<file path="config.mk">
export PLATFORM = ihp-sg13g2
export DESIGN_NAME = led_mode_master
export DESIGN_NICKNAME = d
export VERILOG_FILES = /design/src/rtl/led_mode_master.sv
export SDC_FILE = /design/constraint.sdc
export NUM_CORES = 1
export LEC_CHECK = 0
export ABC_AREA = 1
export BUFFER_PORTS_ARGS = -buffer_cell sg13g2_buf_2
export CORE_MARGIN = 24
export CORE_UTILIZATION = 59
export CTS_CLUSTER_DIAMETER = 120
export DETAILED_ROUTE_END_ITERATION = 7
export PLACE_DENSITY = 0.81
export SETUP_SLACK_MARGIN = 0.1
export SLEW_MARGIN = 20
export SYNTH_ARGS = -nofsm -noshare
export SYNTH_HDL_FRONTEND = slang
export SYNTH_SLANG_ARGS = --single-unit
</file>
<file path="constraint.sdc">
create_clock -name clk -period 1.9 [get_ports clk]
set_input_delay 0.38 -clock clk [delete_from_list [all_inputs] [get_ports clk]]
set_output_delay 0.38 -clock clk [all_outputs]
set_load 0.01 [all_outputs]
</file>
<file path="src/rtl/led_mode_master.sv">
// led_mode_master: initiator side of the valid/ready/2-bit LED-mode link.
// Advances the mode code on a prescaler tick or a manual step request.
// Each advance runs one valid/ready handshake with the responder.
// Optional macro LED_MODE_MASTER_REVERSE_EN adds a `reverse` input that
// makes an advance decrement the mode instead of incrementing it.
module led_mode_master #(
  parameter int         TICK_DIV       = 50000000,
  parameter int         TIMEOUT_CYCLES = 16,
  parameter logic [1:0] INIT_MODE      = 2'd0
) (
  input  logic       clk,
  input  logic       rstn,
  input  logic       enable,
  input  logic       step_req,
  input  logic       err_clr,
  input  logic       ready,
`ifdef LED_MODE_MASTER_REVERSE_EN
  input  logic       reverse,
`endif
  output logic       valid,
  output logic [1:0] data,
  output logic       busy,
  output logic [1:0] mode,
  output logic       timeout_err
);

  localparam int PW = (TICK_DIV > 2) ? $clog2(TICK_DIV) : 1;
  localparam int TW = (TIMEOUT_CYCLES > 2) ? $clog2(TIMEOUT_CYCLES) : 1;
  localparam logic [PW-1:0] TICK_LAST = PW'(TICK_DIV - 1);
  localparam logic [TW-1:0] TO_LAST   = TW'(TIMEOUT_CYCLES - 1);

  typedef enum logic [1:0] {IDLE, REQ, RELEASE} state_t;

  state_t        state;
  logic [PW-1:0] pcnt;
  logic [TW-1:0] tcnt;
  logic          pending;
  logic          tick;
  logic          adv;
  logic          abort;
  logic          rev;

`ifdef LED_MODE_MASTER_REVERSE_EN
  assign rev = reverse;
`else
  assign rev = 1'b0;
`endif

  assign tick  = enable && (pcnt == TICK_LAST);
  assign adv   = tick || step_req;
  // Abort only when the last allowed wait cycle also passes without ready.
  assign abort = (state == REQ) && !ready && (tcnt == TO_LAST);

  // Free-running prescaler, held at zero while disabled.
  always_ff @(posedge clk or negedge rstn) begin
    if (!rstn)        pcnt <= '0;
    else if (!enable) pcnt <= '0;
    else if (tick)    pcnt <= '0;
    else              pcnt <= pcnt + 1'b1;
  end

  // Sticky timeout flag; a same-cycle abort beats the clear.
  always_ff @(posedge clk or negedge rstn) begin
    if (!rstn)        timeout_err <= 1'b0;
    else if (abort)   timeout_err <= 1'b1;
    else if (err_clr) timeout_err <= 1'b0;
  end

  // Handshake FSM with registered valid/data/busy/mode and pending advance.
  always_ff @(posedge clk or negedge rstn) begin
    if (!rstn) begin
      state   <= IDLE;
      valid   <= 1'b0;
      busy    <= 1'b0;
      data    <= INIT_MODE;
      mode    <= INIT_MODE;
      tcnt    <= '0;
      pending <= 1'b0;
    end else begin
      case (state)
        IDLE: begin
          // Any pending advance is consumed here; a stray ready is ignored.
          pending <= 1'b0;
          if (adv || pending) begin
            state <= REQ;
            busy  <= 1'b1;
            valid <= 1'b1;
            data  <= rev ? (mode - 2'd1) : (mode + 2'd1);
            tcnt  <= '0;
          end
        end
        REQ: begin
          if (adv) pending <= 1'b1;
          if (ready) begin
            mode  <= data;
            valid <= 1'b0;
            state <= RELEASE;
          end else if (tcnt == TO_LAST) begin
            // No commit: put the old mode back on the wire.
            valid <= 1'b0;
            data  <= mode;
            state <= RELEASE;
          end else begin
            tcnt <= tcnt + 1'b1;
          end
        end
        RELEASE: begin
          if (adv) pending <= 1'b1;
          // Responder ready lags valid; never re-request while it is high.
          if (!ready) begin
            state <= IDLE;
            busy  <= 1'b0;
          end
        end
        default: begin
          state <= IDLE;
          busy  <= 1'b0;
          valid <= 1'b0;
        end
      endcase
    end
  end

endmodule

</file>
* Word-level counts from Yosys, hierarchy flattened
Index checks and enable logic that the tools add are counted.
Storage, ports and cells: flip-flop bits (word level) 40, word-level logic and storage cells 68, input port bits 6, output and inout bits 7
Operators by class: $add $sub $neg 3, equality and inequality tests 11, muxes and demuxes 25, reduce and logical (&&, ||, !) cells 18, bitwise gates (word level) 2
Operator list (number):
- $mux 26 | 2
- $add 26x1->26 const B | 1
- $eq 26x26->1 const B | 1
- $mux 2 | 7
- $mux 4 | 3
- $reduce_and 3->1 | 3
- $ne 2x2->1 const B | 4
- $pmux 4 s2 | 1
- $reduce_and 4->1 | 2
- $mux 1 | 7
- $pmux 1 s3 | 2
- $pmux 2 s3 | 1
- $reduce_bool 2->1 | 3
- $add 4x1->4 const B | 1
- $eq 4x4->1 const B | 1
- $ne 2x1->1 const B | 2
- $pmux 2 s2 | 1
- $reduce_and 2->1 | 2
- $logic_and 1x1->1 | 3
- $ne 3x2->1 const B | 1
- $add 2x1->2 const B | 1
- $eq 2x1->1 const B | 1
- $eq 2x2->1 const B | 1
- $logic_not 2->1 | 1
- 5 further kinds | 7

* Logic depth before layout (Yosys ltp)
Gate-level depths: netlist of run 1.
depth after elaboration 6, gate-level depth with buffers 13, gate-level depth less buffers 13

* Worst setup path after synthesis of run 1
Ideal clock, no wire load.
path kind register -> register, from reg pcnt[0], to reg pcnt[25], buffers on the path 0, slack 432 ps, stages on the path, launching flop included 10, required time 1780 ps, period minus slack after synthesis 1468 ps, arrival time 1348 ps, library setup time 120 ps, cells stage by stage dfrbpq_1 -> nand2_2 -> nor3_2 -> nand4_1 -> nor3_2 -> nand4_1 -> nor3_2 -> nand3_1 -> nand2_1 -> nor2b_2
On the way: word-level cells in the longest chain between the ends 4, elaborated cells on any way between the ends 5, classes of those cells 1 x add/sub; 1 x eq/ne; 2 x mux; 1 x reduce/logical
RTL lines:
- from (decl) | RTL line 35 | logic [PW-1:0] pcnt;
- from (signal assigned) | RTL line 59 | else pcnt <= pcnt + 1'b1;
- parallel branches: the longest is 2 deep, another holds $add 26x1->26
- $mux 26 (*) | RTL line 58 | else if (tick) pcnt <= '0;
- $mux 26 (*) | RTL line 57 | else if (!enable) pcnt <= '0;
Every way passes the cells marked *. A chain may end at the register's enable or synchronous reset.

* Final worst setup path of run 1
Ends and elaborated chain as after synthesis.

==> out/metrics.csv, run 1 <==
stage,metric,value,unit
critical_path,timing.critical_path.arrival,1.76,ns
power_and_ir_drop,p_switching,0.425,mW
sta,setup_viol,0,
synthesis,synth-seq-area-share,57.0,%
clocking,cts_buffer_depth,2,
floorplanning,floorplan.core_area,5480,sq um
power_and_ir_drop,cellLeakagePower,128,nW
placed_design,port_buffers,12,
sta,final-max-slew-violation-count,0,
critical_path,critPathSlowestCell,sg13g2_nand4_1,
global_route,first_global_vias,1525,
hold_path,min_to,tcnt[1]$_DFFE_PN0P_,
synthesis,synth_fp_nets,225,
power_and_ir_drop,switching_fraction_of_total_power,20.7,%
sta,post-route-worst-setup-slack,0.246,ns
clocking,htree_levels,3,
final_layout,multi_input_comb_area,1260,sq um
global_route,largest_net_degree_at_the_start_of_global_routing,9,
hold_path,holdCritStartpoint,tcnt[1]$_DFFE_PN0P_,
critical_path,r2r-end,pcnt[25]$_DFF_PN0_,
critical_path,timing.critical_path.mode_cell,sg13g2_nor3_2,
clocking,cts_resized,0,
synthesis,number_of_distinct_standard_cells_referenced_by_the_synthesized_netlist,26,
clocking,clk_root_buffer_cell,sg13g2_buf_4,
clocking,cts_tree,built,
global_route,global_route.overflow_total,0,
sta,finalCritPeriodShare,87.0,%
drt,postRouteAntennaNets,0,
power_and_ir_drop,power.share.sequential,67.0,%
sta,max_freq,0.605,GHz
sta,tightest_slew,0.352,ns
placed_design,place.detailed.hpwl,3870,um
critical_path,critical_path_cell_count,10,
power_and_ir_drop,gate_power_share,15.9,%
synthesis,post_synth_inst_count,219,
placed_design,place_worst_setup_slack,0.159,ns
synthesis,yosys_register_bits,40,
floorplanning,fp.dieH,124,um
floorplanning,die_width,124,um
final_layout,antenna-diode-count,0,
power_and_ir_drop,internal-power,1.63,mW
sta,rsz_0062_raised_after_global_routing,false,
clocking,cts_num_sinks,40,
drt,routed_via_density,6.02,
critical_path,buffer_and_inverter_count_on_the_worst_path,1,
critical_path,worstReg2RegStart,pcnt[0]$_DFF_PN0_,
global_route,grt_first_pass_wirelength,8500,um
run_status,outcome,finished clean,
critical_path,crit_fanout,5,
critical_path,path_class,flip-flop to flip-flop,
floorplanning,num_io_pins,13,
clocking,cts-buffers-inserted,9,
final_layout,syn2layout_area_growth,8.71,%
sta,fin_worst_skew,0.00756,ns
floorplanning,tap-cell-count,0,
sta,drv_fanout,0,
final_layout,filler_cell_count,255,
placed_design,finalWeightedCongestion,0.481,
hold_path,timing.hold.worst.class,flip-flop to flip-flop,
floorplanning,die_area,15500,sq um
sta,timing.slew.headroom,86.0,%
synthesis,synth.yosys.warnings,1,
critical_path,worst_path_dominant_cell_family,simple AND/OR/NAND/NOR gates,
sta,final_hold_viol_count,0,
critical_path,ff2ff_path_depth,10,
synthesis,avg_cell_area_syn,15.7,sq um
power_and_ir_drop,powerDensity,549,nW/um^2
final_layout,fin_area,3740,sq um
critical_path,worst-endpoint-required,2.01,ns
placed_design,detailed_place.area,3580,sq um
drt,routedWlPerCell,20.5,um
global_route,initial_antenna_violation_count,0,
drt,drt_iter0_markers,103,
critical_path,cpPeakStageDelay,0.25,ns
critical_path,critPathLaunchType,flip-flop,
run,drv.max_cap_violation_count,0,
power_and_ir_drop,vdd_ir_drop_max,8650,uV
critical_path,end_kind,flip-flop,
synthesis,post_synth_instance_area,3440,sq um
critical_path,r2r_setup_slack,0.25,ns
drt,wirelength,5070,um
drt,route.vias.total,1486,
floorplanning,fp-row-count,19,
synthesis,synth_flop_cell,sg13g2_dfrbpq_1,
sta,setup_tns,0,ns
hold_path,whs_path_depth,2,
clocking,clkLatencyLatePin,0.22,ns
sta,layout_min_cycle_time,1.65,ns
final_layout,regArea,1960,sq um
final_layout,layout-drive-gt1-share,15.0,%
power_and_ir_drop,pwr-share-clk,17.1,%
drt,detail_route.drc_violations,0,
drt,drt_first_pass_iters,4,
global_route,grtUsageTotal,4.85,%
final_layout,num-nets-final,255,
critical_path,timing.critical_path.cells,"nand2_2, nor3_2, nand4_1, nor3_2, nand4_1, buf_4, nor3_2, nand3_1, nand2_1, nor2b_2",
clocking,cts.reportedPaths.clkPinSlew,0.05,ns
floorplanning,initial_core_util,62.7,%
[through the flow]
stage,util (%),std cells,hold slack (ns),power (mW)
floorplan,-,219,0.259,1.59
global placement,65.4,236,0.271,1.71
detailed placement,65.4,236,0.275,1.72
CTS,67.8,245,0.286,2.07
global route,68.2,247,0.298,2.15
finish,68.2,247,0.284,2.05
[power groups by stage]
stage	clock (mW)	sequential (mW)	combinational [mW]
floorplan	0	1.39	0.203
global placement	0	1.39	0.320
detailed placement	0	1.39	0.328
CTS	0.362	1.38	0.331
global route	0.395	1.38	0.369
finish	0.351	1.37	0.326
[synth_stat cells, types with 2 or more instances]
cell type	instances	area share [%]
sg13g2_a21oi_1	12	3.2
sg13g2_a22oi_1	2	0.63
sg13g2_dfrbpq_1	40	57
sg13g2_inv_1	38	6.0
sg13g2_nand2_1	20	4.2
sg13g2_nand2_2	3	0.95
sg13g2_nand2b_1	3	0.79
sg13g2_nand3_1	8	2.1
sg13g2_nand4_1	3	0.95
sg13g2_nor2_1	35	7.4
sg13g2_nor2_2	2	0.63
sg13g2_nor2b_1	3	0.79
sg13g2_nor2b_2	2	0.74
sg13g2_nor3_1	23	6.1
sg13g2_nor3_2	4	1.9
sg13g2_nor4_1	4	1.3
sg13g2_o21ai_1	8	2.1
[layer usage]
metal	wire length, um	GRT usage [%]	vias to the layer above
Metal2	2750	12.7	660
Metal5	6	0	-
Metal3	2180	7.32	28
Metal4	129	0	2
Metal1	-	-	796
[area by class of cell]
class / instances / area share, %
inverters: 39 / 5.73
flip-flops and latches: 40 / 52.5
multi-input cells: 139 / 33.6
clock buffers: 9 / 3.50
repair buffers: 20 / 4.71
[state kept, by name, indices dropped and copies added, names as in the netlist]
| signal | count |
|---|---|
| busy | 1 |
| data | 2 |
| mode | 2 |
| pcnt | 26 |
| pending | 1 |
| state | 2 |
| tcnt | 4 |
| timeout_err | 1 |
| valid | 1 |
[cells in the final DEF, fill, tap and decap left out, drive strengths merged]
cell / Yosys / layout
a21o: 1 / 1
a21oi: 13 / 13
a22oi: 2 / 2
and2: 1 / 1
buf: 1 / 29
dfrbpq: 40 / 40
inv: 39 / 39
mux2: 1 / 1
nand2: 23 / 23
nand2b: 4 / 4
nand3: 8 / 8
nand3b: 1 / 1
nand4: 3 / 3
nor2: 37 / 37
nor2b: 5 / 5
nor3: 27 / 27
nor4: 4 / 4
o21ai: 8 / 8
xor2: 1 / 1
[tightest hold or removal path, stage by stage (launching register included)]
cell	delay, ns
sg13g2_dfrbpq_1	0.18
sg13g2_a21oi_1	0.04
sg13g2_nor2_1	0.03
[cells by family after synthesis]
family | share of synthesized area (%)
buffers and inverters | 6.44
DFF | 57.0
and+or+nand+nor | 28.9
AOI/OAI and AO/OA | 6.70
xor gates and xnor gates | 0.422
muxes | 0.528
[how the worst max path moves through the flow]
stage	start	endpoint	slack, ns
6_report	pcnt[0]$_DFF_PN0_	pcnt[25]$_DFF_PN0_	0.25
5_1_grt	pcnt[0]$_DFF_PN0_	pcnt[25]$_DFF_PN0_	0.05
4_1_cts	pcnt[0]$_DFF_PN0_	pcnt[22]$_DFF_PN0_	0.14
3_5_place_dp	pcnt[0]$_DFF_PN0_	pcnt[25]$_DFF_PN0_	0.16
3_3_place_gp	pcnt[0]$_DFF_PN0_	pcnt[25]$_DFF_PN0_	0.18
2_1_floorplan	pcnt[0]$_DFF_PN0_	pcnt[25]$_DFF_PN0_	0.43
[repair_timing]
item / in CTS / in global routing
setup buffers: 0 / 2
hold buffers: 0 / 0
endpoints found under the setup margin: 0 / 15
(Power assumes the default switching activity.)
==> run 2, diff against run 1 <==
CORE_UTILIZATION = 50   (was 59)
PLACE_DENSITY = 0.68   (was 0.81)
==> run 2 against run 1 <==
Net effect:
- critical path depth rose by 2
- sequential cell count unchanged
- clock power barely moved
- critical endpoint is now pcnt[22]$_DFF_PN0_
==> out/metrics.csv, run 2 (synthesis results as in run 1) <==
stage,metric,value,unit,change
critical_path,worstReg2RegStart,pcnt[0]$_DFF_PN0_,,
final_layout,num-nets-final,259,,+1.6%
final_layout,layout_commonest_cell,sg13g2_dfrbpq_1,,
drt,drt_first_pass_iters,4,,unchanged
run,drv.max_cap_violation_count,0,,unchanged
power_and_ir_drop,internal-power,1.63,mW,+0.20%
drt,metal2_length,2480,um,-9.9%
critical_path,end_kind,flip-flop,,
sta,final_hold_viol_count,0,,unchanged
drt,drt_iter0_markers,80,,-22%
power_and_ir_drop,powerDensity,544,nW/um^2,-0.83%
global_route,grt_first_pass_wirelength,7890,um,-7.2%
global_route,initial_antenna_violation_count,0,,unchanged
clocking,clkLatencyLatePin,0.22,ns,about the same
clocking,cts_buffer_depth,2,,unchanged
drt,total_metal3_wirelength_after_detailed_routing,2330,um,+7.3%
floorplanning,num_io_pins,13,,unchanged
sta,tightest_slew,0.332,ns,-0.0199 ns
sta,final-max-slew-violation-count,0,,unchanged
final_layout,largest_register_ffs,26,,unchanged
critical_path,critical_path.endpoint,pcnt[22]$_DFF_PN0_,,
critical_path,crit_fanout,5,,unchanged
drt,wirelength,4930,um,-2.7%
clocking,htree_levels,3,,unchanged
drt,routedWlPerCell,19.6,um,-4.3%
global_route,largest_net_degree_at_the_start_of_global_routing,9,,unchanged
critical_path,r2r_setup_slack,0.33,ns,+0.08 ns
critical_path,crit_path_start,pcnt[0]$_DFF_PN0_,,
drt,route.vias.total,1461,,-1.7%
clocking,cts_num_sinks,40,,unchanged
critical_path,ff2ff_path_depth,12,,+2
hold_path,timing.hold.worst.class,flip-flop to flip-flop,,
final_layout,antenna-diode-count,0,,unchanged
sta,layout_min_cycle_time,1.57,ns,-0.0818 ns
drt,postRouteAntennaNets,0,,unchanged
power_and_ir_drop,vdd_ir_drop_max,3160,uV,-63%
power_and_ir_drop,p_switching,0.424,mW,-0.36%
global_route,global_route.overflow_total,0,,unchanged
power_and_ir_drop,switching_fraction_of_total_power,20.6,%,-0.093 points
final_layout,leading_cell_types_in_the_layout_fill_and_taps_excluded,"sg13g2_dfrbpq_1, sg13g2_inv_1, sg13g2_nor2_1",,
power_and_ir_drop,power.share.sequential,66.9,%,about the same
final_layout,top_registers,"pcnt x26, tcnt x4",,
sta,setup_viol,0,,unchanged
floorplanning,fp-row-count,21,,+2
critical_path,worst-endpoint-required,2.00,ns,about the same
critical_path,timing.critical_path.arrival,1.68,ns,-0.08 ns
sta,setup_tns,0,ns,unchanged
clocking,cts.reportedPaths.clkPinSlew,0.04,ns,about the same
power_and_ir_drop,cellLeakagePower,187,nW,+47%
run_status,outcome,finished clean,,
floorplanning,floorplan.core_area,6550,sq um,+20%
clocking,cts-buffers-inserted,9,,unchanged
sta,finalCritPeriodShare,82.7,%,-4.3 points
sta,rsz_0062_raised_after_global_routing,false,,
final_layout,top_register,pcnt,,
placed_design,port_buffers,12,,unchanged
global_route,grtUsageTotal,4.10,%,-0.75 points
sta,drv_fanout,0,,unchanged
floorplanning,die_width,131,um,+5.3%
floorplanning,initial_core_util,52.4,%,-10 points
critical_path,path_class,flip-flop to flip-flop,,
sta,fin_worst_skew,0.00683,ns,-0.000726 ns
clocking,cts_tree,built,,
floorplanning,die_area,17100,sq um,+11%
clocking,postCtsHoldBufs,0,,unchanged
placed_design,detailed_place.area,3610,sq um,+0.76%
floorplanning,fp.dieH,131,um,+5.3%
drt,metal4_wirelength,113,um,-12%
final_layout,fin_area,3770,sq um,+0.92%
placed_design,finalWeightedCongestion,0.483,,+0.56%
drt,routed_via_density,5.82,,-3.2%
floorplanning,tap-cell-count,0,,unchanged
final_layout,layout-drive-gt1-share,15.1,%,+0.16 points
final_layout,filler_cell_count,367,,+44%
global_route,first_global_vias,1442,,-5.4%
drt,detail_route.drc_violations,0,,unchanged
final_layout,syn2layout_area_growth,9.71,%,
sta,max_freq,0.636,GHz,+5.2%
placed_design,place.detailed.hpwl,3740,um,-3.5%
critical_path,critPathLaunchType,flip-flop,,
clocking,clk_root_buffer_cell,sg13g2_buf_4,,
power_and_ir_drop,gate_power_share,15.9,%,about the same
sta,timing.slew.headroom,86.8,%,+0.79 points
critical_path,r2r-end,pcnt[22]$_DFF_PN0_,,
power_and_ir_drop,pwr-share-clk,17.2,%,about the same
run 2: area by class of cell:
class / instances / area [sq um] / area share (%)
clock buffers: 9 / 131 / 3.46
inverters: 39 / 214 / 5.68
multi-input cells: 139 / 1260 / 33.4
flip-flops and latches: 40 / 1960 / 52.0
repair buffers: 24 / 205 / 5.44
run 2: worst min path at each step:
stage	start	to	slack [ns]	cells past startpoint
floorplan	pcnt[0]$_DFF_PN0_	pcnt[0]$_DFF_PN0_	0.26	1
global placement	pcnt[0]$_DFF_PN0_	pcnt[0]$_DFF_PN0_	0.27	1
detailed placement	pcnt[0]$_DFF_PN0_	pcnt[0]$_DFF_PN0_	0.27	1
CTS	pcnt[0]$_DFF_PN0_	pcnt[0]$_DFF_PN0_	0.28	1
global route	pcnt[0]$_DFF_PN0_	pcnt[0]$_DFF_PN0_	0.29	1
finish	pcnt[0]$_DFF_PN0_	pcnt[0]$_DFF_PN0_	0.29	1
run 2: per-stage QoR:
step | std cells | power [mW] | setup WS, ns | hold slack, ns | utilization [%]
floorplan | 219 | 1.59 | 0.432 | 0.259 | -
global placement | 240 | 1.71 | 0.290 | 0.269 | 55.1
detailed placement | 240 | 1.71 | 0.239 | 0.271 | 55.1
CTS | 249 | 2.06 | 0.219 | 0.282 | 57.1
global route | 251 | 2.15 | 0.103 | 0.295 | 57.5
finish | 251 | 2.05 | 0.328 | 0.286 | 57.5
run 2: critical path: stages, from the launching register on:
cell and delay [ns]:
sg13g2_dfrbpq_1 0.20, sg13g2_nand2_2 0.07, sg13g2_nor3_2 0.14, sg13g2_nand4_1 0.14, sg13g2_buf_2 0.11, sg13g2_nor3_2 0.10, sg13g2_nand4_1 0.12, sg13g2_buf_4 0.11
sg13g2_nor3_2 0.15, sg13g2_nand2_2 0.10, sg13g2_nor2b_2 0.09, sg13g2_nor2_1 0.06, sg13g2_nor2_2 0.05
run 2: power by group through the flow:
stage | Clock, mW | Combinational (mW) | Sequential, mW
after floorplan | 0 | 0.203 | 1.39
final | 0.353 | 0.327 | 1.37
after detailed placement | 0 | 0.327 | 1.39
after global routing | 0.392 | 0.372 | 1.38
after CTS | 0.362 | 0.329 | 1.37
after global placement | 0 | 0.323 | 1.39
run 2: what timing repair did:
item | 4_1_cts | 5_1_grt
setup buffers | 0 | 2
resized for setup | 0 | 1
setup endpoints to repair | 0 | 19
endpoints found under the hold margin | 0 | 0
run 2: layer usage:
layer	track usage, %	part of all wire, %	up-vias
Metal2	10.2	50	635
Metal1	-	-	805
Metal5	0	0	-
Metal3	6.61	47	21
Metal4	0	2.3	0
==> run 3, diff against run 2 <==
PLACE_DENSITY = 0.71   (was 0.68)
clock period = 1.4 ns   (was 1.9 ns; I/O delays follow)
==> run 3 against run 2 <==
Net effect:
- register-to-register slack worse by 0.32 ns
- sequential power is 36% higher
- sequential cell count stayed put
- non-clock buffer count is 22 higher
- final cell count is 12% higher
- clock power is 53% higher
- sequential share of layout area is 4.2 points lower
- power is 42% higher
- hold slack worse by 0.065 ns
- utilization is 5.3 points higher
- first-iteration DRC count is 11% higher
- final area is 9.1% higher
- critical path type unchanged
==> out/metrics.csv, run 3 (synthesis results as in run 1) <==
stage,metric,value,unit,change
sta,final-max-slew-violation-count,0,,unchanged
critical_path,ff2ff_path_depth,12,,unchanged
sta,tightest_slew,0.377,ns,+0.0456 ns
hold_path,whs_path_depth,2,,+1
final_layout,utilization,62.8,%,+5.3 points
final_layout,num-nets-final,281,,+8.5%
sta,timing.hold.ws,0.221,ns,-0.0650 ns
power_and_ir_drop,powerDensity,710,nW/um^2,+30%
final_layout,top_registers,"pcnt x26, tcnt x4",,
placed_design,finalWeightedCongestion,0.491,,+1.6%
floorplanning,fp.dieH,131,um,unchanged
critical_path,end_kind,flip-flop,,
critical_path,critPathLaunchType,flip-flop,,
final_layout,layout_commonest_cell,sg13g2_dfrbpq_1,,
clocking,postCtsHoldBufs,0,,unchanged
sta,setup_tns,0,ns,unchanged
hold_path,holdCritStartpoint,ready,,
drt,route.vias.total,1538,,+5.3%
final_layout,filler_cell_count,344,,-6.3%
drt,routed_via_density,5.49,,-5.6%
final_layout,antenna-diode-count,0,,unchanged
global_route,first_global_vias,1505,,+4.4%
final_layout,top_register,pcnt,,
final_layout,layout-drive-gt1-share,25.4,%,+10 points
hold_path,min_to,timeout_err$_DFFE_PN0P_,,
floorplanning,fp-row-count,21,,unchanged
clocking,cts_buffer_depth,2,,unchanged
clocking,cts-buffers-inserted,9,,unchanged
drt,metal2_length,2900,um,+17%
critical_path,timing.critical_path.arrival,1.50,ns,-0.18 ns
drt,drt_first_pass_iters,4,,unchanged
drt,drt_iter0_markers,89,,+11%
critical_path,worst-endpoint-required,1.50,ns,-0.50 ns
run_status,outcome,finished clean,,
floorplanning,tap-cell-count,0,,unchanged
hold_path,timing.hold.worst.class,input port to flip-flop,,
global_route,largest_net_degree_at_the_start_of_global_routing,9,,unchanged
placed_design,place.detailed.hpwl,3830,um,+2.4%
run,drv.max_cap_violation_count,0,,unchanged
critical_path,crit_fanout,4,,-1
critical_path,r2r_setup_slack,0.007,ns,-0.32 ns
floorplanning,floorplan.core_area,6550,sq um,unchanged
floorplanning,die_width,131,um,unchanged
critical_path,worstReg2RegStart,pcnt[2]$_DFF_PN0_,,
final_layout,syn2layout_area_growth,19.7,%,
sta,fin_worst_skew,0.00737,ns,+0.000541 ns
drt,wirelength,5300,um,+7.5%
clocking,cts_num_sinks,40,,unchanged
drt,detail_route.drc_violations,0,,unchanged
critical_path,path_class,flip-flop to flip-flop,,
clocking,cts.reportedPaths.clkPinSlew,0.04,ns,about the same
clocking,htree_levels,3,,unchanged
power_and_ir_drop,vdd_ir_drop_max,3800,uV,+20%
floorplanning,num_io_pins,13,,unchanged
sta,layout_min_cycle_time,1.39,ns,-0.179 ns
sta,max_freq,0.718,GHz,+13%
floorplanning,die_area,17100,sq um,unchanged
clocking,cts_tree,built,,
drt,postRouteAntennaNets,0,,unchanged
power_and_ir_drop,cellLeakagePower,171,nW,-8.8%
floorplanning,initial_core_util,52.4,%,unchanged
sta,final_hold_viol_count,0,,unchanged
drt,metal4_wirelength,149,um,+32%
clocking,clkLatencyLatePin,0.22,ns,about the same
sta,timing.slew.headroom,85.0,%,-1.8 points
global_route,grt_first_pass_wirelength,8430,um,+6.8%
drt,routedWlPerCell,18.9,um,-3.6%
global_route,global_route.overflow_total,0,,unchanged
final_layout,leading_cell_types_in_the_layout_fill_and_taps_excluded,"sg13g2_dfrbpq_1, sg13g2_buf_1, sg13g2_inv_1",,
sta,drv_fanout,0,,unchanged
drt,total_metal3_wirelength_after_detailed_routing,2250,um,-3.6%
final_layout,largest_register_ffs,26,,unchanged
sta,rsz_0062_raised_after_global_routing,true,,
sta,setup_viol,0,,unchanged
critical_path,r2r-end,pcnt[23]$_DFF_PN0_,,
global_route,grtUsageTotal,4.28,%,+0.19 points
placed_design,port_buffers,12,,unchanged
sta,finalCritPeriodShare,99.5,%,+17 points
clocking,clk_root_buffer_cell,sg13g2_buf_4,,
global_route,initial_antenna_violation_count,0,,unchanged
run 3: changes by cell type in the layout (fill, tap and decap cells not counted), sizes merged:
| cell | delta |
|---|---|
| buf | +29 |
run 3: worst max path at each step:
stage / startpoint / to / slack, ns / depth (start not counted)
detailed placement: pcnt[0]$_DFF_PN0_ / data[1]$_DFFE_PN0P_ / -0.01 / 13
finish: pcnt[2]$_DFF_PN0_ / pcnt[23]$_DFF_PN0_ / 0.007 / 12
global route: pcnt[0]$_DFF_PN0_ / pcnt[23]$_DFF_PN0_ / -0.18 / 12
floorplan: pcnt[0]$_DFF_PN0_ / pcnt[22]$_DFF_PN0_ / -0.06 / 11
CTS: pcnt[0]$_DFF_PN0_ / pcnt[23]$_DFF_PN0_ / 0.02 / 12
global placement: enable / data[1]$_DFFE_PN0P_ / 0.03 / 12
run 3: layout make-up:
type,instances,area [sq um],area share (%)
flip-flops and latches,40,1970,47.8
multi-input cells,139,1350,32.8
repair buffers,46,381,9.26
inverters,39,236,5.73
clock buffers,16,181,4.41
run 3: repair_timing:
item / CTS / global route
setup endpoints to repair: 15 / 27
pin swaps: 0 / 6
endpoints found under the hold margin: 0 / 0
resized for setup: 7 / 22
setup buffers: 7 / 10
run 3: power by group:
group	total, mW	switching (mW)	internal, mW
clock	0.541	0.250	0.291
sequential	1.87	0.0742	1.79
combinational	0.512	0.294	0.218
run 3: stage by stage:
step	instance area (sq um)	setup slack, ns	power [mW]	cells
2_1_floorplan	3460	-0.0616	2.16	219
3_3_place_gp	3690	0.0301	2.32	247
3_5_place_dp	3690	-0.0126	2.33	247
4_1_cts	3940	0.0156	2.88	270
5_1_grt	4120	-0.177	3.06	280
6_report	4120	0.00659	2.92	280
run 3: worst max-delay path, stage by stage (launching register included):
cell and delay (ns):
sg13g2_dfrbpq_1 0.19, sg13g2_inv_2 0.04, sg13g2_nor3_2 0.10, sg13g2_nand4_1 0.12, sg13g2_buf_1 0.10, sg13g2_nor3_2 0.08
sg13g2_nand4_1 0.10, sg13g2_buf_2 0.12, sg13g2_nor3_2 0.13, sg13g2_nand2_2 0.10, sg13g2_inv_2 0.05, sg13g2_nand2b_2 0.06
sg13g2_a21oi_2 0.07
run 3: per-layer routing:
metal   vias up  track usage (%)  part of all wire [%]
Metal1      855                -                     -
Metal2      656             10.7                    55
Metal3       27             6.84                    42
Metal4        0                0                   2.8
Metal5        -                0                     0
